File: src/rtl/adc_log_ctrl.sv
`default_nettype none
// +--------------------------------------------------------------------------+
// | adc_log_ctrl: starts the ADC sequencer, box-car averages its samples      |
// | into a circular RAM log, and restarts the sequencer when samples stall.   |
// | Revision: 1.0                                                             |
// +--------------------------------------------------------------------------+
module adc_log_ctrl #(
    parameter int AVG_LOG2 = 2,
    parameter int ADDR_W   = 3,
    parameter int TIMEOUT  = 16
) (
    input  logic              clk,
    input  logic              rst,
    input  logic              pll_locked,
    input  logic              enable,
    input  logic              adc_valid,
    input  logic [11:0]       adc_data,
    output logic              csr_write,
    output logic              csr_address,
    output logic [31:0]       csr_writedata,
    output logic              ram_wren,
    output logic [ADDR_W-1:0] ram_addr,
    output logic [11:0]       ram_data,
    output logic [11:0]       avg_out,
    output logic              avg_valid,
    output logic              wrapped,
    output logic [7:0]        restart_cnt
);

    localparam int ACC_W = 12 + AVG_LOG2;
    localparam int CNT_W = AVG_LOG2 + 1;
    localparam int TMR_W = $clog2(TIMEOUT + 1);
    localparam logic [CNT_W-1:0] N_LAST   = CNT_W'((1 << AVG_LOG2) - 1);
    localparam logic [TMR_W-1:0] TMR_LAST = TMR_W'(TIMEOUT - 1);

    typedef enum logic [2:0] {
        S_IDLE  = 3'd0,
        S_CFG   = 3'd1,
        S_RUN   = 3'd2,
        S_WRITE = 3'd3,
        S_STOP  = 3'd4
    } state_t;

    state_t             state_q, state_d;
    logic [ACC_W-1:0]   acc_q, acc_d;
    logic [CNT_W-1:0]   cnt_q, cnt_d;
    logic [TMR_W-1:0]   tmr_q, tmr_d;
    logic [ADDR_W-1:0]  ptr_q, ptr_d;
    logic               wrapped_q, wrapped_d;
    logic [11:0]        avg_q, avg_d;
    logic               tocause_q, tocause_d;
    logic [7:0]         rcnt_q, rcnt_d;

    logic [ACC_W-1:0]   sum;
    logic [11:0]        sum_avg;
    logic               run_ok;

    assign sum     = acc_q + ACC_W'(adc_data);
    assign sum_avg = sum[ACC_W-1:AVG_LOG2];
    assign run_ok  = pll_locked & enable;

    always_comb begin
        state_d   = state_q;
        acc_d     = acc_q;
        cnt_d     = cnt_q;
        tmr_d     = tmr_q;
        ptr_d     = ptr_q;
        wrapped_d = wrapped_q;
        avg_d     = avg_q;
        tocause_d = tocause_q;
        rcnt_d    = rcnt_q;
        case (state_q)
            S_IDLE: begin
                if (run_ok) state_d = S_CFG;
            end
            S_CFG: begin
                acc_d   = '0;
                cnt_d   = '0;
                tmr_d   = '0;
                state_d = S_RUN;
            end
            S_RUN: begin
                // Loss of run conditions outranks a completing sample.
                if (!run_ok) begin
                    acc_d     = '0;
                    cnt_d     = '0;
                    tocause_d = 1'b0;
                    state_d   = S_STOP;
                end else if (adc_valid) begin
                    tmr_d = '0;
                    if (cnt_q == N_LAST) begin
                        avg_d   = sum_avg;
                        acc_d   = '0;
                        cnt_d   = '0;
                        state_d = S_WRITE;
                    end else begin
                        acc_d = sum;
                        cnt_d = cnt_q + CNT_W'(1);
                    end
                end else if (tmr_q == TMR_LAST) begin
                    tocause_d = 1'b1;
                    state_d   = S_STOP;
                end else begin
                    tmr_d = tmr_q + TMR_W'(1);
                end
            end
            S_WRITE: begin
                ptr_d   = ptr_q + ADDR_W'(1);
                tmr_d   = '0;
                state_d = S_RUN;
                if (&ptr_q) wrapped_d = 1'b1;
                // A sample landing in the write cycle opens the next window;
                // with a single-sample window it completes that window at once.
                if (adc_valid) begin
                    if (N_LAST == '0) begin
                        avg_d   = sum_avg;
                        state_d = S_WRITE;
                    end else begin
                        acc_d = sum;
                        cnt_d = CNT_W'(1);
                    end
                end
            end
            S_STOP: begin
                if (tocause_q && rcnt_q != 8'hFF) rcnt_d = rcnt_q + 8'd1;
                tocause_d = 1'b0;
                state_d   = S_IDLE;
            end
            default: state_d = S_IDLE;
        endcase
    end

    always_ff @(posedge clk or negedge rst) begin
        if (!rst) begin
            state_q   <= S_IDLE;
            acc_q     <= '0;
            cnt_q     <= '0;
            tmr_q     <= '0;
            ptr_q     <= '0;
            wrapped_q <= 1'b0;
            avg_q     <= '0;
            tocause_q <= 1'b0;
            rcnt_q    <= '0;
        end else begin
            state_q   <= state_d;
            acc_q     <= acc_d;
            cnt_q     <= cnt_d;
            tmr_q     <= tmr_d;
            ptr_q     <= ptr_d;
            wrapped_q <= wrapped_d;
            avg_q     <= avg_d;
            tocause_q <= tocause_d;
            rcnt_q    <= rcnt_d;
        end
    end

    assign csr_write     = (state_q == S_CFG) || (state_q == S_STOP);
    assign csr_address   = 1'b0;
    assign csr_writedata = (state_q == S_CFG) ? 32'h0000_0003 : 32'h0;
    assign ram_wren      = (state_q == S_WRITE);
    assign ram_addr      = ptr_q;
    assign ram_data      = avg_q;
    assign avg_out       = avg_q;
    assign avg_valid     = (state_q == S_WRITE);
    assign wrapped       = wrapped_q;
    assign restart_cnt   = rcnt_q;

endmodule
`default_nettype wire

File: config.mk
export PLATFORM = asap7
export DESIGN_NAME = adc_log_ctrl
export DESIGN_NICKNAME = d
export VERILOG_FILES = /design/src/rtl/adc_log_ctrl.sv
export SDC_FILE = /design/constraint.sdc
export NUM_CORES = 1
export LEC_CHECK = 0
export ABC_AREA = 1
export BUFFER_PORTS_ARGS = -buffer_cell BUFx2_ASAP7_75t_R
export CAP_MARGIN = 20
export CORE_MARGIN = 0.75
export CORE_UTILIZATION = 30
export CORNER = TC
export CTS_CLUSTER_SIZE = 10
export DETAILED_ROUTE_END_ITERATION = 12
export HOLD_SLACK_MARGIN = 5.0
export SYNTH_ARGS = -nofsm -noshare
export SYNTH_HDL_FRONTEND = slang
export SYNTH_SLANG_ARGS = --single-unit
File: constraint.sdc
# times in ps, capacitances in fF
create_clock -name clk -period 340 [get_ports clk]
set_input_delay 34 -clock clk [delete_from_list [all_inputs] [get_ports clk]]
set_output_delay 34 -clock clk [all_outputs]
set_load 3 [all_outputs]
* Word level (Yosys, flattened, before mapping)
Cells that the tools add are included.
** Operators by class
- Add/sub/neg operators :: 5
- Multipliers :: 0
- Divide/modulo/power cells :: 0
- Order comparisons :: 0
- Equality and inequality tests :: 16
- Shift-type cells :: 0
- Muxes and demuxes :: 25
- Bitwise operators :: 1
- Reductions and logical operators :: 14
** Operators with widths (count)
- $mux W14 :: 4
- $pmux W14 S3 :: 1
- $mux W3 :: 9
- $pmux W3 S3 :: 2
- $mux W5 :: 3
- $add A14 B12 Y14 :: 1
- $ne A3 B3 Y1 const B :: 4
- $reduce_and A3 Y1 :: 4
- $pmux W5 S2 :: 1
- $eq A3 B2 Y1 const B :: 3
- $add A8 B1 Y8 const B :: 1
- $ne A4 B4 Y1 const B :: 2
- $ne A8 B8 Y1 const B :: 1
- $reduce_and A4 Y1 :: 2
- $add A3 B1 Y3 const B :: 2
- $ne A2 B2 Y1 const B :: 3
- $add A5 B1 Y5 const B :: 1
- $eq A5 B4 Y1 const B :: 1
- $reduce_bool A2 Y1 :: 2
- $eq A3 B1 Y1 const B :: 1
- $eq A3 B3 Y1 const B :: 1
- $logic_not A3 Y1 :: 1
- $mux W1 :: 3
- $reduce_bool A3 Y1 :: 1
- other kinds (7) :: 7
** Word-level totals
- Flip-flop bits (word level) :: 50
- Bits in latches :: 0
- Bits in writable memories :: 0
- Memory bits (read-only) :: 0
- Memories :: 0

* Logic depth before layout (Yosys ltp)
Gate-level depths: netlist of the first run.
- Depth after elaboration :: 5
- Gate-level depth with buffers :: 11
- Mapped depth without buffers :: 11

* Worst setup path before layout of the first run
Ideal clock, no wire load.
- Path type :: reg-to-reg
- From :: register acc_q[1]
- To :: register acc_q[12]
- Setup time :: 26.3 ps
- Arrival time :: 271.7 ps
- Required time :: 313.7 ps
- Setup slack :: 42.1 ps
- Cell stages (with the launch flop) :: 11
- Period minus slack after synthesis :: 297.9 ps
- Path through :: DFFASRHQNx1 -> INVx1 -> FAx1 -> INVx1 -> NAND2x1 -> AOI21x1 -> NAND3x1 -> INVx1 -> OAI21x1 -> NAND2x1 -> OAI21x1
** Between the ends
- Cells in the longest elaborated chain, start to end :: 5
- Elaborated cells on any way between the ends :: 6
- Those cells by class :: 1 x add/sub; 5 x mux
** Ends and longest elaborated chain
- from (decl) :: line 45 : logic [ACC_W-1:0] acc_q, acc_d;
- from (signal assigned) :: line 136 : acc_q <= '0;
- from (signal assigned) :: line 146 : acc_q <= acc_d;
- $add A14 B12 Y14 (*) :: line 58 : assign sum = acc_q + ACC_W'(adc_data);
- $mux W14 :: line 91 : if (cnt_q == N_LAST) begin
- $mux W14 :: line 89 : end else if (adc_valid) begin
- $mux W14 :: line 84 : if (!run_ok) begin
- $pmux W14 S3 (*) :: line 72 : case (state_q)
Mark *: on every way between the ends. The rest lies on a longest branch, timed or not. The select of a mux whose other input is x is not followed.
A chain may end at the register's enable or synchronous reset.

* Final worst setup path of the first run
- From :: register state_q[2]
- To :: register acc_q[7]
** Between the ends
- Cells in the longest elaborated chain, start to end :: 3
- Elaborated cells on any way between the ends :: 8
- Those cells by class :: 5 x eq/ne; 1 x mux; 2 x reduce/logical
** Ends and longest elaborated chain
- from (decl) :: line 44 : state_t state_q, state_d;
- from (signal assigned) :: line 145 : state_q <= state_d;
- $eq A3 B2 Y1 / $eq A3 B1 Y1 (equally long branches) :: line 72
- $ne A3 B3 Y1 (no source line), or another cell as far along
- $reduce_and A3 Y1 (no source line)
Several ways; a longest one is shown, not always the timed one.

==> results.sh, run 1 <==
export IMPL_die_y_um=14.9
export IMPL_setup_viol=0
export IMPL_synth_adder_area_share_pct=0.376
export IMPL_wl_m2_um=390
export IMPL_leakagePower_nw=44.4
export IMPL_grt_max_degree=51
export IMPL_maxSlewViolCount=0
export IMPL_routed_wl_m3_um=499
export IMPL_synth_simple_gate_area_share_pct=22.0
export IMPL_clk_latency_ps=62
export IMPL_crit_required_ps=385
export IMPL_cts_htree_levels=2
export IMPL_synthDistinctLibCells=35
export IMPL_rsz0062_at_grt="no"
export IMPL_yosysSeqAreaShare_pct=34.9
export IMPL_max_slew_margin_pct=25.3
export IMPL_drt_total_wl_mm=1.01
export IMPL_powerDensity_nw_per_um2=14400
export IMPL_worstSetupPathType="reg2reg"
export IMPL_setup_ws_ps=42.0
export IMPL_cts_tree="built"
export IMPL_r2r_setup_slack_ps=42
export IMPL_power_frac_seq_pct=26.1
export IMPL_io_buffers=57
export IMPL_holdWs_ps=6.91
export IMPL_p_int_mw=0.443
export IMPL_pin_count=89
export IMPL_timing_setup_tns_ps=0
export IMPL_grt_pass1_vias=3515
export IMPL_ctsResizeCount=0
export IMPL_antenna_left=0
export IMPL_fin_worst_skew_ps=5.26
export IMPL_max_freq_ghz=3.36
export IMPL_synth_seq_cells=50
export IMPL_layout_commonest_cell="INVx1"
export IMPL_gp_congestion=0.542
export IMPL_drt_iter0_drc=83
export IMPL_pwr_share_clk_pct=10.9
export IMPL_layout_min_cycle_time_ps=298
export IMPL_grt_pass1_wl_mm=1.68
export IMPL_post_route_drc_count=0
export IMPL_rows=49
export IMPL_hold_viol=0
export IMPL_cap_violations=0
export IMPL_synth_compound_area_share_pct=20.3
export IMPL_synth_flop_cell="DFFASRHQNx1"
export IMPL_preCtsSetupSlack_ps=40.9
export IMPL_initial_utilization_pct=30.6
export IMPL_worstSetupEndpointType="register"
export IMPL_yosys_warnings=1
export IMPL_p_comb_share_pct=63.1
export IMPL_ys_async_sr_fraction_pct=100
export IMPL_synth_xor_area_share_pct=8.28
export IMPL_wl_m4_um=78
export IMPL_post_drt_wl_per_cell_um=1.60
export IMPL_finalCritPeriodShare_pct=87.6
export IMPL_layout_nets=553
export IMPL_ir_worst_vdd_mv=2.82
export IMPL_hp_class="in2async"
export IMPL_cts_buffers_inserted=5
export IMPL_die_area_um2=223
export IMPL_firstDrtPassIters=2
export IMPL_worstPathMaxFanout=10
export IMPL_syn_cell_area_um2=54.3
export IMPL_cts_sinks=50
export IMPL_synth_comb_area_leader="simple AND/OR/NAND/NOR gates"
export IMPL_core_area_um2=177
export IMPL_status="completed"
export IMPL_arrival_ps=343
export IMPL_seq_area_um2=19.0
export IMPL_die_w_um=14.9
export IMPL_fill_cells=881
export IMPL_clock_root_buffer="BUFx4"
export IMPL_area_growth_pct=14.9
export IMPL_critPathLaunchType="register"
export IMPL_dp_hpwl_um=818
export IMPL_grt_overflow=0
export IMPL_viasPerCell=5.78
export IMPL_drive_gt1_share_pct=25.2
export IMPL_multi_input_area_um2=27.7
export IMPL_cts_path_max_buffers=2
export IMPL_vias=3663
export IMPL_syn_avg_cell_area_um2=0.124
export IMPL_final_cell_mix="INVx1, BUFx2, DFFASRHQNx1, TIEHIx1, NOR2x1"
export IMPL_worst_pin_slew_ps=239
export IMPL_synthCells=438
export IMPL_track_usage_pct=5.80
export IMPL_clk_pin_slew_worst_paths_ps=32
export IMPL_switching_share_pct=50.7
export IMPL_diodes=0
export IMPL_power_switching_mw=0.456
[through the flow]
| step | total power, mW | instances | area [um^2] | utilization (%) |
|---|---|---|---|---|
| detailed placement | 0.807 | 624 | 61.2 | 34.5 |
| global placement | 0.803 | 624 | 61.2 | 34.5 |
| CTS | 0.905 | 634 | 62.3 | 35.2 |
| floorplan | 0.732 | 517 | 57.7 | - |
| finish | 0.898 | 634 | 62.3 | 35.2 |
| global route | 0.941 | 634 | 62.3 | 35.2 |
[state kept, by name, summed over array words and instances (netlist names)]
name / count
acc_q: 14
avg_out: 12
restart_cnt: 8
tmr_q: 5
cnt_q: 3
ram_addr: 3
state_q: 3
tocause_q: 1
wrapped: 1
[critical path, cell delays in order (launching register included)]
cell and delay (ps):
DFFASRHQNx1 83, INVx2 25, NOR2x1 19, OA211x2 44
NOR2x2 30, AND2x4 32, INVx3 20, OAI22x1 21
[synthesized netlist by cell type (6+ instances only)]
cell type	count	share of area, %
BUFx2	46	6.2
OAI22x1	6	1.6
OAI21x1	22	4.7
OA21x2	9	1.7
AO21x1	15	2.4
NAND2x1	38	6.1
NOR2x1	44	7.1
INVx1	79	6.4
AND3x1	14	2.3
AOI21x1	35	7.5
DFFASRHQNx1	50	35
XOR2x2	24	7.1
AND2x2	9	1.5
[routing by layer]
| metal | up-vias | part of all wire (%) | GRT usage, % |
|---|---|---|---|
| M1 | 1426 | - | - |
| M2 | 1986 | 38 | 12.5 |
| M3 | 197 | 49 | 11.7 |
| M4 | 54 | 7.7 | 2.17 |
| M5 | 0 | 4.4 | 1.88 |
| M6 | 0 | 0 | 0 |
| M7 | - | 0 | 0 |
[logic make-up (layout without fill, tap and decap cells)]
| logic type | Yosys count | in the layout |
|---|---|---|
| xor+xnor | 28 | 28 |
| simple gates | 125 | 125 |
| fa+ha+maj | 1 | 1 |
| buf+inv | 135 | 154 |
| other cells | 2 | 81 |
| flops | 50 | 50 |
| compound gates | 97 | 97 |
[repair_timing]
action / in CTS / in global routing
endpoints found under the hold margin: 2 / 0
setup buffers: 0 / 0
hold buffers: 2 / 0
[cell type report]
cell class,instances,area share (%)
timing repair buffer,60,7.04
sequential,50,30.4
tie,81,5.69
multi-input combinational,251,44.4
tap,98,4.59
inverter,86,6.27
clock buffer,5,0.819
clock inverter,3,0.796
[worst paths after layout]
| kind | start | to | depth (start not counted) |
|---|---|---|---|
| worst min-delay path | rst | acc_q[10]$_DFFE_PN0P_ | 1 |
| min in group clk | adc_data[1] | acc_q[1]$_DFFE_PN0P_ | 3 |
| worst max-delay path | state_q[2]$_DFFE_PN0P_ | acc_q[7]$_DFFE_PN0P_ | 7 |
| worst min register to register | tmr_q[4]$_DFFE_PN0P_ | tmr_q[4]$_DFFE_PN0P_ | 1 |
| max in group asynchronous | rst | tocause_q$_DFFE_PN0P_ | 1 |
| worst max register to register | state_q[2]$_DFFE_PN0P_ | acc_q[7]$_DFFE_PN0P_ | 7 |
[power groups by stage]
stage | clock network (mW) | logic (mW) | registers (mW)
finish | 0.0976 | 0.566 | 0.234
global route | 0.107 | 0.596 | 0.238
CTS | 0.101 | 0.570 | 0.235
detailed placement | 0 | 0.567 | 0.240
global placement | 0 | 0.564 | 0.239
floorplan | 0 | 0.496 | 0.236
Power figures use the tool's default switching activity.
==> inputs of run 2 (changes only) <==
- ABC_AREA: 1 -> not set
==> run 2 against run 1 <==
- register-to-register slack worse by 37 ps
- critical path type unchanged
- fmax down 11%
- final cell count down 6.2%
- hold slack better by 6.9 ps
- largest cell class unchanged
==> results.sh, run 2 <==
export IMPL_track_usage_pct=5.83
export IMPL_firstDrtPassIters=3
export IMPL_p_int_mw=0.349
export IMPL_viasPerCell=6.05
export IMPL_layout_min_cycle_time_ps=335
export IMPL_drt_total_wl_mm=1.00
export IMPL_post_route_drc_count=0
export IMPL_synth_flop_cell="DFFASRHQNx1"
export IMPL_finalCritPeriodShare_pct=98.6
export IMPL_yosysMostFrequentCell="INVx1"
export IMPL_crit_required_ps=397
export IMPL_holdWs_ps=13.8
export IMPL_switching_share_pct=43.6
export IMPL_leakagePower_nw=45.9
export IMPL_ctsResizeCount=0
export IMPL_cts_htree_levels=2
export IMPL_cts_buffers_inserted=5
export IMPL_hold_viol=0
export IMPL_die_w_um=14.6
export IMPL_diodes=0
export IMPL_clk_latency_ps=61
export IMPL_cts_path_max_buffers=2
export IMPL_yosysSeqAreaShare_pct=36.7
export IMPL_layout_nets=516
export IMPL_grt_overflow=0
export IMPL_synthCells=394
export IMPL_grt_max_degree=51
export IMPL_synth_adder_area_share_pct=0.932
export IMPL_area_growth_pct=16.4
export IMPL_drive_gt1_share_pct=35.7
export IMPL_syn_avg_cell_area_um2=0.131
export IMPL_die_area_um2=214
export IMPL_power_switching_mw=0.270
export IMPL_drt_iter0_drc=58
export IMPL_initial_utilization_pct=30.5
export IMPL_synth_comb_area_leader="compound AO/OA/AOI/OAI gates"
export IMPL_largest_reg_flops=14
export IMPL_clk_pin_slew_worst_paths_ps=31
export IMPL_rows=48
export IMPL_critPathLaunchType="register"
export IMPL_maxSlewViolCount=0
export IMPL_grt_pass1_wl_mm=1.60
export IMPL_worst_pin_slew_ps=225
export IMPL_post_drt_wl_per_cell_um=1.68
export IMPL_fill_cells=849
export IMPL_yosysTopAreaCellShare_pct=36.7
export IMPL_status="completed"
export IMPL_fin_worst_skew_ps=4.70
export IMPL_crit_family="compound AO/OA/AOI/OAI gates"
export IMPL_rsz0062_at_grt="yes"
export IMPL_synth_xor_area_share_pct=8.81
export IMPL_vias=3602
export IMPL_pin_count=89
export IMPL_grt_pass1_vias=3424
export IMPL_synth_compound_area_share_pct=22.7
export IMPL_clock_root_buffer="BUFx4"
export IMPL_synth_common_cells="INVx1, DFFASRHQNx1, BUFx2"
export IMPL_worstPathMaxFanout=4
export IMPL_max_freq_ghz=2.98
export IMPL_power_frac_seq_pct=30.2
export IMPL_cp_slowest_stage_delay_ps=66
export IMPL_setup_viol=0
export IMPL_core_area_um2=169
export IMPL_layout_commonest_cell="INVx1"
export IMPL_ys_async_sr_fraction_pct=100
export IMPL_syn_cell_area_um2=51.6
export IMPL_top_register="acc_q"
export IMPL_arrival_ps=392
export IMPL_final_cell_mix="INVx1, BUFx2, DFFASRHQNx1, TIEHIx1, TIELOx1"
export IMPL_crit_chain="INVx1 > AND2x2 > FAx1 > BUFx3 > AOI221x1 > OA31x2 > AO21x2 > AO211x2 > XNOR2x2 > OA21x2"
export IMPL_die_y_um=14.6
export IMPL_worstSetupPathType="reg2reg"
export IMPL_io_buffers=57
export IMPL_synth_simple_gate_area_share_pct=17.3
export IMPL_cp_slowest_cell="DFFASRHQNx1"
export IMPL_worstSetupEndpointType="register"
export IMPL_yosys_warnings=1
export IMPL_ir_worst_vdd_mv=2.52
export IMPL_synth_area_leaders="DFFASRHQNx1, BUFx2, XNOR2x2"
export IMPL_cts_sinks=50
export IMPL_max_slew_margin_pct=29.7
export IMPL_antenna_left=0
export IMPL_synth_seq_cells=50
export IMPL_hp_class="in2async"
export IMPL_cap_violations=0
export IMPL_powerDensity_nw_per_um2=10300
export IMPL_gp_congestion=0.526
export IMPL_cts_tree="built"
export IMPL_yosysTopAreaCell="DFFASRHQNx1"
export IMPL_dp_hpwl_um=787
export IMPL_report_power_total_mw=0.619
export IMPL_crit_buf_inv=2
export IMPL_p_comb_share_pct=53.2
export IMPL_pwr_share_clk_pct=16.6
export IMPL_synthDistinctLibCells=45
[run 2: changes by cell type in the layout (fill, tap and decap cells not counted), sizes merged, moves of 14 or more]
| cell | before | now |
|---|---|---|
| AOI21 | 35 | 4 |
| BUF | 65 | 79 |
| INV | 88 | 63 |
| NAND2 | 41 | 18 |
| NOR2 | 48 | 11 |
| OR3 | 1 | 17 |
| XNOR2 | 4 | 22 |
| XOR2 | 24 | 6 |
[run 2: cells by family after synthesis]
family | Yosys count
buf+inv | 116
simple gates | 96
flops | 50
xor+xnor | 28
compound gates | 99
other cells | 2
fa+ha+maj | 3
[run 2: per-layer routing]
metal	wire, um	GRT usage (%)	vias up
M1	-	-	1375
M5	47	2.18	0
M4	75	1.72	47
M2	395	13.0	2011
M7	0	0	-
M3	484	11.6	169
M6	0	0	0
[run 2: final timing paths]
| kind | from | to | slack (ps) | cells past startpoint |
|---|---|---|---|---|
| worst max-delay path | acc_q[0]$_DFFE_PN0P_ | avg_out[10]$_DFFE_PN0P_ | 5 | 10 |
| worst min-delay path | rst | restart_cnt[5]$_DFFE_PN0P_ | 14 | 1 |
| worst max register to register | acc_q[0]$_DFFE_PN0P_ | avg_out[10]$_DFFE_PN0P_ | 5 | 10 |
| worst min register to register | wrapped$_DFFE_PN0P_ | wrapped$_DFFE_PN0P_ | 55 | 1 |
| max in group asynchronous | rst | avg_out[9]$_DFFE_PN0P_ | 283 | 1 |
| min in group clk | enable | state_q[0]$_DFFE_PN0P_ | 14 | 3 |
[run 2: cell type report]
type / instances / area [um^2] / area share, %
clock buffers: 6 / 0.685 / 1.14
clock inverters: 2 / 0.204 / 0.340
inverters: 61 / 2.68 / 4.46
multi-input cells: 226 / 25.7 / 42.8
flip-flops and latches: 50 / 19.0 / 31.5
well taps: 96 / 2.80 / 4.66
tie cells: 81 / 3.54 / 5.89
repair buffers: 73 / 5.54 / 9.22
[run 2: power by group through the flow]
stage          registers, mW  logic [mW]  clock network (mW)
6_report               0.187       0.329               0.103
5_1_grt                0.189       0.345               0.111
4_1_cts                0.187       0.326               0.105
3_5_place_dp           0.191       0.324                   0
3_3_place_gp           0.190       0.321                   0
2_1_floorplan          0.183       0.296                   0
[run 2: timing repair]
action                                  4_1_cts  5_1_grt
hold buffers                                  1        0
setup buffers                                 1        3
endpoints found under the setup margin        1        3
pin swaps                                     0        5
hold endpoints to repair                      1        0
[run 2: worst reg2reg max path, stage delays in order (launching register included)]
cell,delay (ps)
DFFASRHQNx1,66
INVx1,17
AND2x2,23
FAx1,20
BUFx3,26
AOI221x1,21
OA31x2,36
AO21x2,29
AO211x2,35
XNOR2x2,36
OA21x2,23
[run 2: through the flow]
stage	setup WS (ps)	utilization [%]	cell area, um^2	std cells	TNS, ps
6_report	4.86	35.5	60.1	595	0
5_1_grt	-7.13	35.5	60.1	595	-8.03
4_1_cts	1.62	35.3	59.9	592	0
3_5_place_dp	-0.0567	34.7	58.8	582	-0.0567
3_3_place_gp	4.01	34.7	58.8	582	0
2_1_floorplan	0.235	-	55.1	473	0
==> inputs of run 3 (changes only) <==
- CAP_MARGIN: 20 -> not set
- CORE_MARGIN: 0.75 -> not set
==> run 3 against run 2 <==
- the run now ends with negative setup slack unresolved
- clock skew grew 0.48 ps
- utilization grew 0.32 points
- die area grew 7.0%
- wire length increased by 3.2%
- critical path depth unchanged
- largest cell class unchanged
- worst setup slack got worse by 5.0 ps
- combinational power grew 3%
- non-clock buffer count up 4
- via count is 0.31% higher
- fmax shrank 1.5%
==> results.sh, run 3 (synthesis gave the netlist of run 2 again) <==
export IMPL_final_cell_mix="INVx1, BUFx2, DFFASRHQNx1, TIEHIx1, TIELOx1"
export IMPL_cts_path_max_buffers=2
export IMPL_clk_latency_ps=63
export IMPL_max_slew_margin_pct=28.1
export IMPL_finalCritPeriodShare_pct=100
export IMPL_core_area_um2=169
export IMPL_drive_gt1_share_pct=36.2
export IMPL_grt_overflow=0
export IMPL_layout_nets=520
export IMPL_firstDrtPassIters=3
export IMPL_r2r_setup_slack_ps=-0.1
export IMPL_layout_min_cycle_time_ps=340
export IMPL_gp_congestion=0.527
export IMPL_pwr_share_clk_pct=16.3
export IMPL_grt_pass1_wl_mm=1.65
export IMPL_antenna_left=0
export IMPL_io_buffers=57
export IMPL_post_drt_wl_per_cell_um=1.73
export IMPL_initial_utilization_pct=30.5
export IMPL_die_area_um2=229
export IMPL_diodes=0
export IMPL_die_w_um=15.1
export IMPL_status="finished with violations"
export IMPL_setup_ws_ps=-0.138
export IMPL_grt_pass1_vias=3468
export IMPL_power_frac_seq_pct=29.6
export IMPL_top_register="acc_q"
export IMPL_cap_violations=0
export IMPL_die_y_um=15.1
export IMPL_largest_reg_flops=14
export IMPL_maxSlewViolCount=0
export IMPL_p_comb_share_pct=54.2
export IMPL_fin_worst_skew_ps=5.18
export IMPL_wl_m4_um=97
export IMPL_rows=48
export IMPL_leakagePower_nw=46.5
export IMPL_wl_m2_um=386
export IMPL_clk_pin_slew_worst_paths_ps=33
export IMPL_p_int_mw=0.349
export IMPL_worstPathMaxFanout=4
export IMPL_timing_setup_tns_ps=-0.138
export IMPL_ctsResizeCount=0
export IMPL_worstSetupPathType="reg2reg"
export IMPL_worst_pin_slew_ps=230
export IMPL_post_route_drc_count=0
export IMPL_drt_total_wl_mm=1.03
export IMPL_switching_share_pct=44.3
export IMPL_drt_iter0_drc=75
export IMPL_dr_max_layer_used="M5"
export IMPL_routed_wl_m3_um=498
export IMPL_powerDensity_nw_per_um2=10300
export IMPL_arrival_ps=398
export IMPL_clock_root_buffer="BUFx4"
export IMPL_power_switching_mw=0.277
export IMPL_worstSetupEndpointType="register"
export IMPL_grt_max_degree=51
export IMPL_viasPerCell=6.03
export IMPL_setup_viol=1
export IMPL_hold_viol=0
export IMPL_hp_class="in2reg"
export IMPL_critPathLaunchType="register"
export IMPL_cts_buffers_inserted=5
export IMPL_fill_cells=875
export IMPL_area_growth_pct=17.5
export IMPL_violations="negative setup slack"
export IMPL_cts_htree_levels=2
export IMPL_vias=3613
export IMPL_rsz0062_at_grt="yes"
export IMPL_pin_count=89
export IMPL_max_freq_ghz=2.94
export IMPL_dp_hpwl_um=816
export IMPL_cts_sinks=50
export IMPL_crit_required_ps=398
export IMPL_layout_commonest_cell="INVx1"
export IMPL_cts_tree="built"
export IMPL_ir_worst_vdd_mv=2.55
export IMPL_report_power_total_mw=0.626
export IMPL_track_usage_pct=5.59
## run 3: per-layer routing
metal,vias to the layer above,global-route usage (%)
M1,1382,-
M2,1985,11.6
M3,192,11.0
M4,54,2.34
M5,0,2.34
M6,0,0
M7,-,0
## run 3: timing repair
item	4_1_cts	5_1_grt
hold buffers	0	1
pin swaps	2	6
setup endpoints to repair	2	2
endpoints found under the hold margin	0	1
setup buffers	2	2
## run 3: worst max-delay path, stage by stage, from the launching register on
cell and delay, ps:
DFFASRHQNx1 67, INVx1 17, AND2x2 24, FAx1 21
BUFx3 26, AOI221x1 20, OA31x2 37, AO21x2 29
AO211x2 35, XNOR2x2 36, OA21x2 23
## run 3: cell type report
cell class,count,area [um^2],area share [%]
Clock buffer,5,0.510,0.841
Clock inverter,3,0.569,0.938
Inverter,61,2.68,4.42
Multi-Input combinational cell,226,25.7,42.4
Sequential cell,50,19.0,31.3
Tap cell,96,2.80,4.62
Tie cell,81,3.54,5.84
Timing Repair Buffer,77,5.89,9.71
## run 3: final timing paths
check / endpoint / from / cells after the start
max in group asynchronous: acc_q[0]$_DFFE_PN0P_ / rst / 1
hold / removal: state_q[0]$_DFFE_PN0P_ / enable / 3
hold reg to reg: wrapped$_DFFE_PN0P_ / wrapped$_DFFE_PN0P_ / 1
setup reg to reg: avg_out[10]$_DFFE_PN0P_ / acc_q[0]$_DFFE_PN0P_ / 10
min in group asynchronous: restart_cnt[5]$_DFFE_PN0P_ / rst / 1
setup / recovery: avg_out[10]$_DFFE_PN0P_ / acc_q[0]$_DFFE_PN0P_ / 10
## run 3: power groups by stage
stage	clock network [mW]	registers [mW]	logic, mW
after floorplan	0	0.183	0.296
after global placement	0	0.189	0.331
after detailed placement	0	0.189	0.334
after CTS	0.105	0.185	0.337
after global routing	0.110	0.188	0.355
final	0.102	0.185	0.339
## run 3: through the flow
stage | utilization (%) | hold WS (ps) | cell area (um^2) | worst slack, ps | instances
6_report | 35.8 | 11.5 | 60.7 | -0.138 | 599
5_1_grt | 35.8 | 8.18 | 60.7 | -9.29 | 599
4_1_cts | 35.7 | 5.04 | 60.4 | 1.46 | 596
3_5_place_dp | 34.9 | 55.5 | 59.2 | -1.59 | 586
3_3_place_gp | 34.9 | 55.1 | 59.2 | 6.57 | 586
2_1_floorplan | - | 12.8 | 55.1 | 0.235 | 473
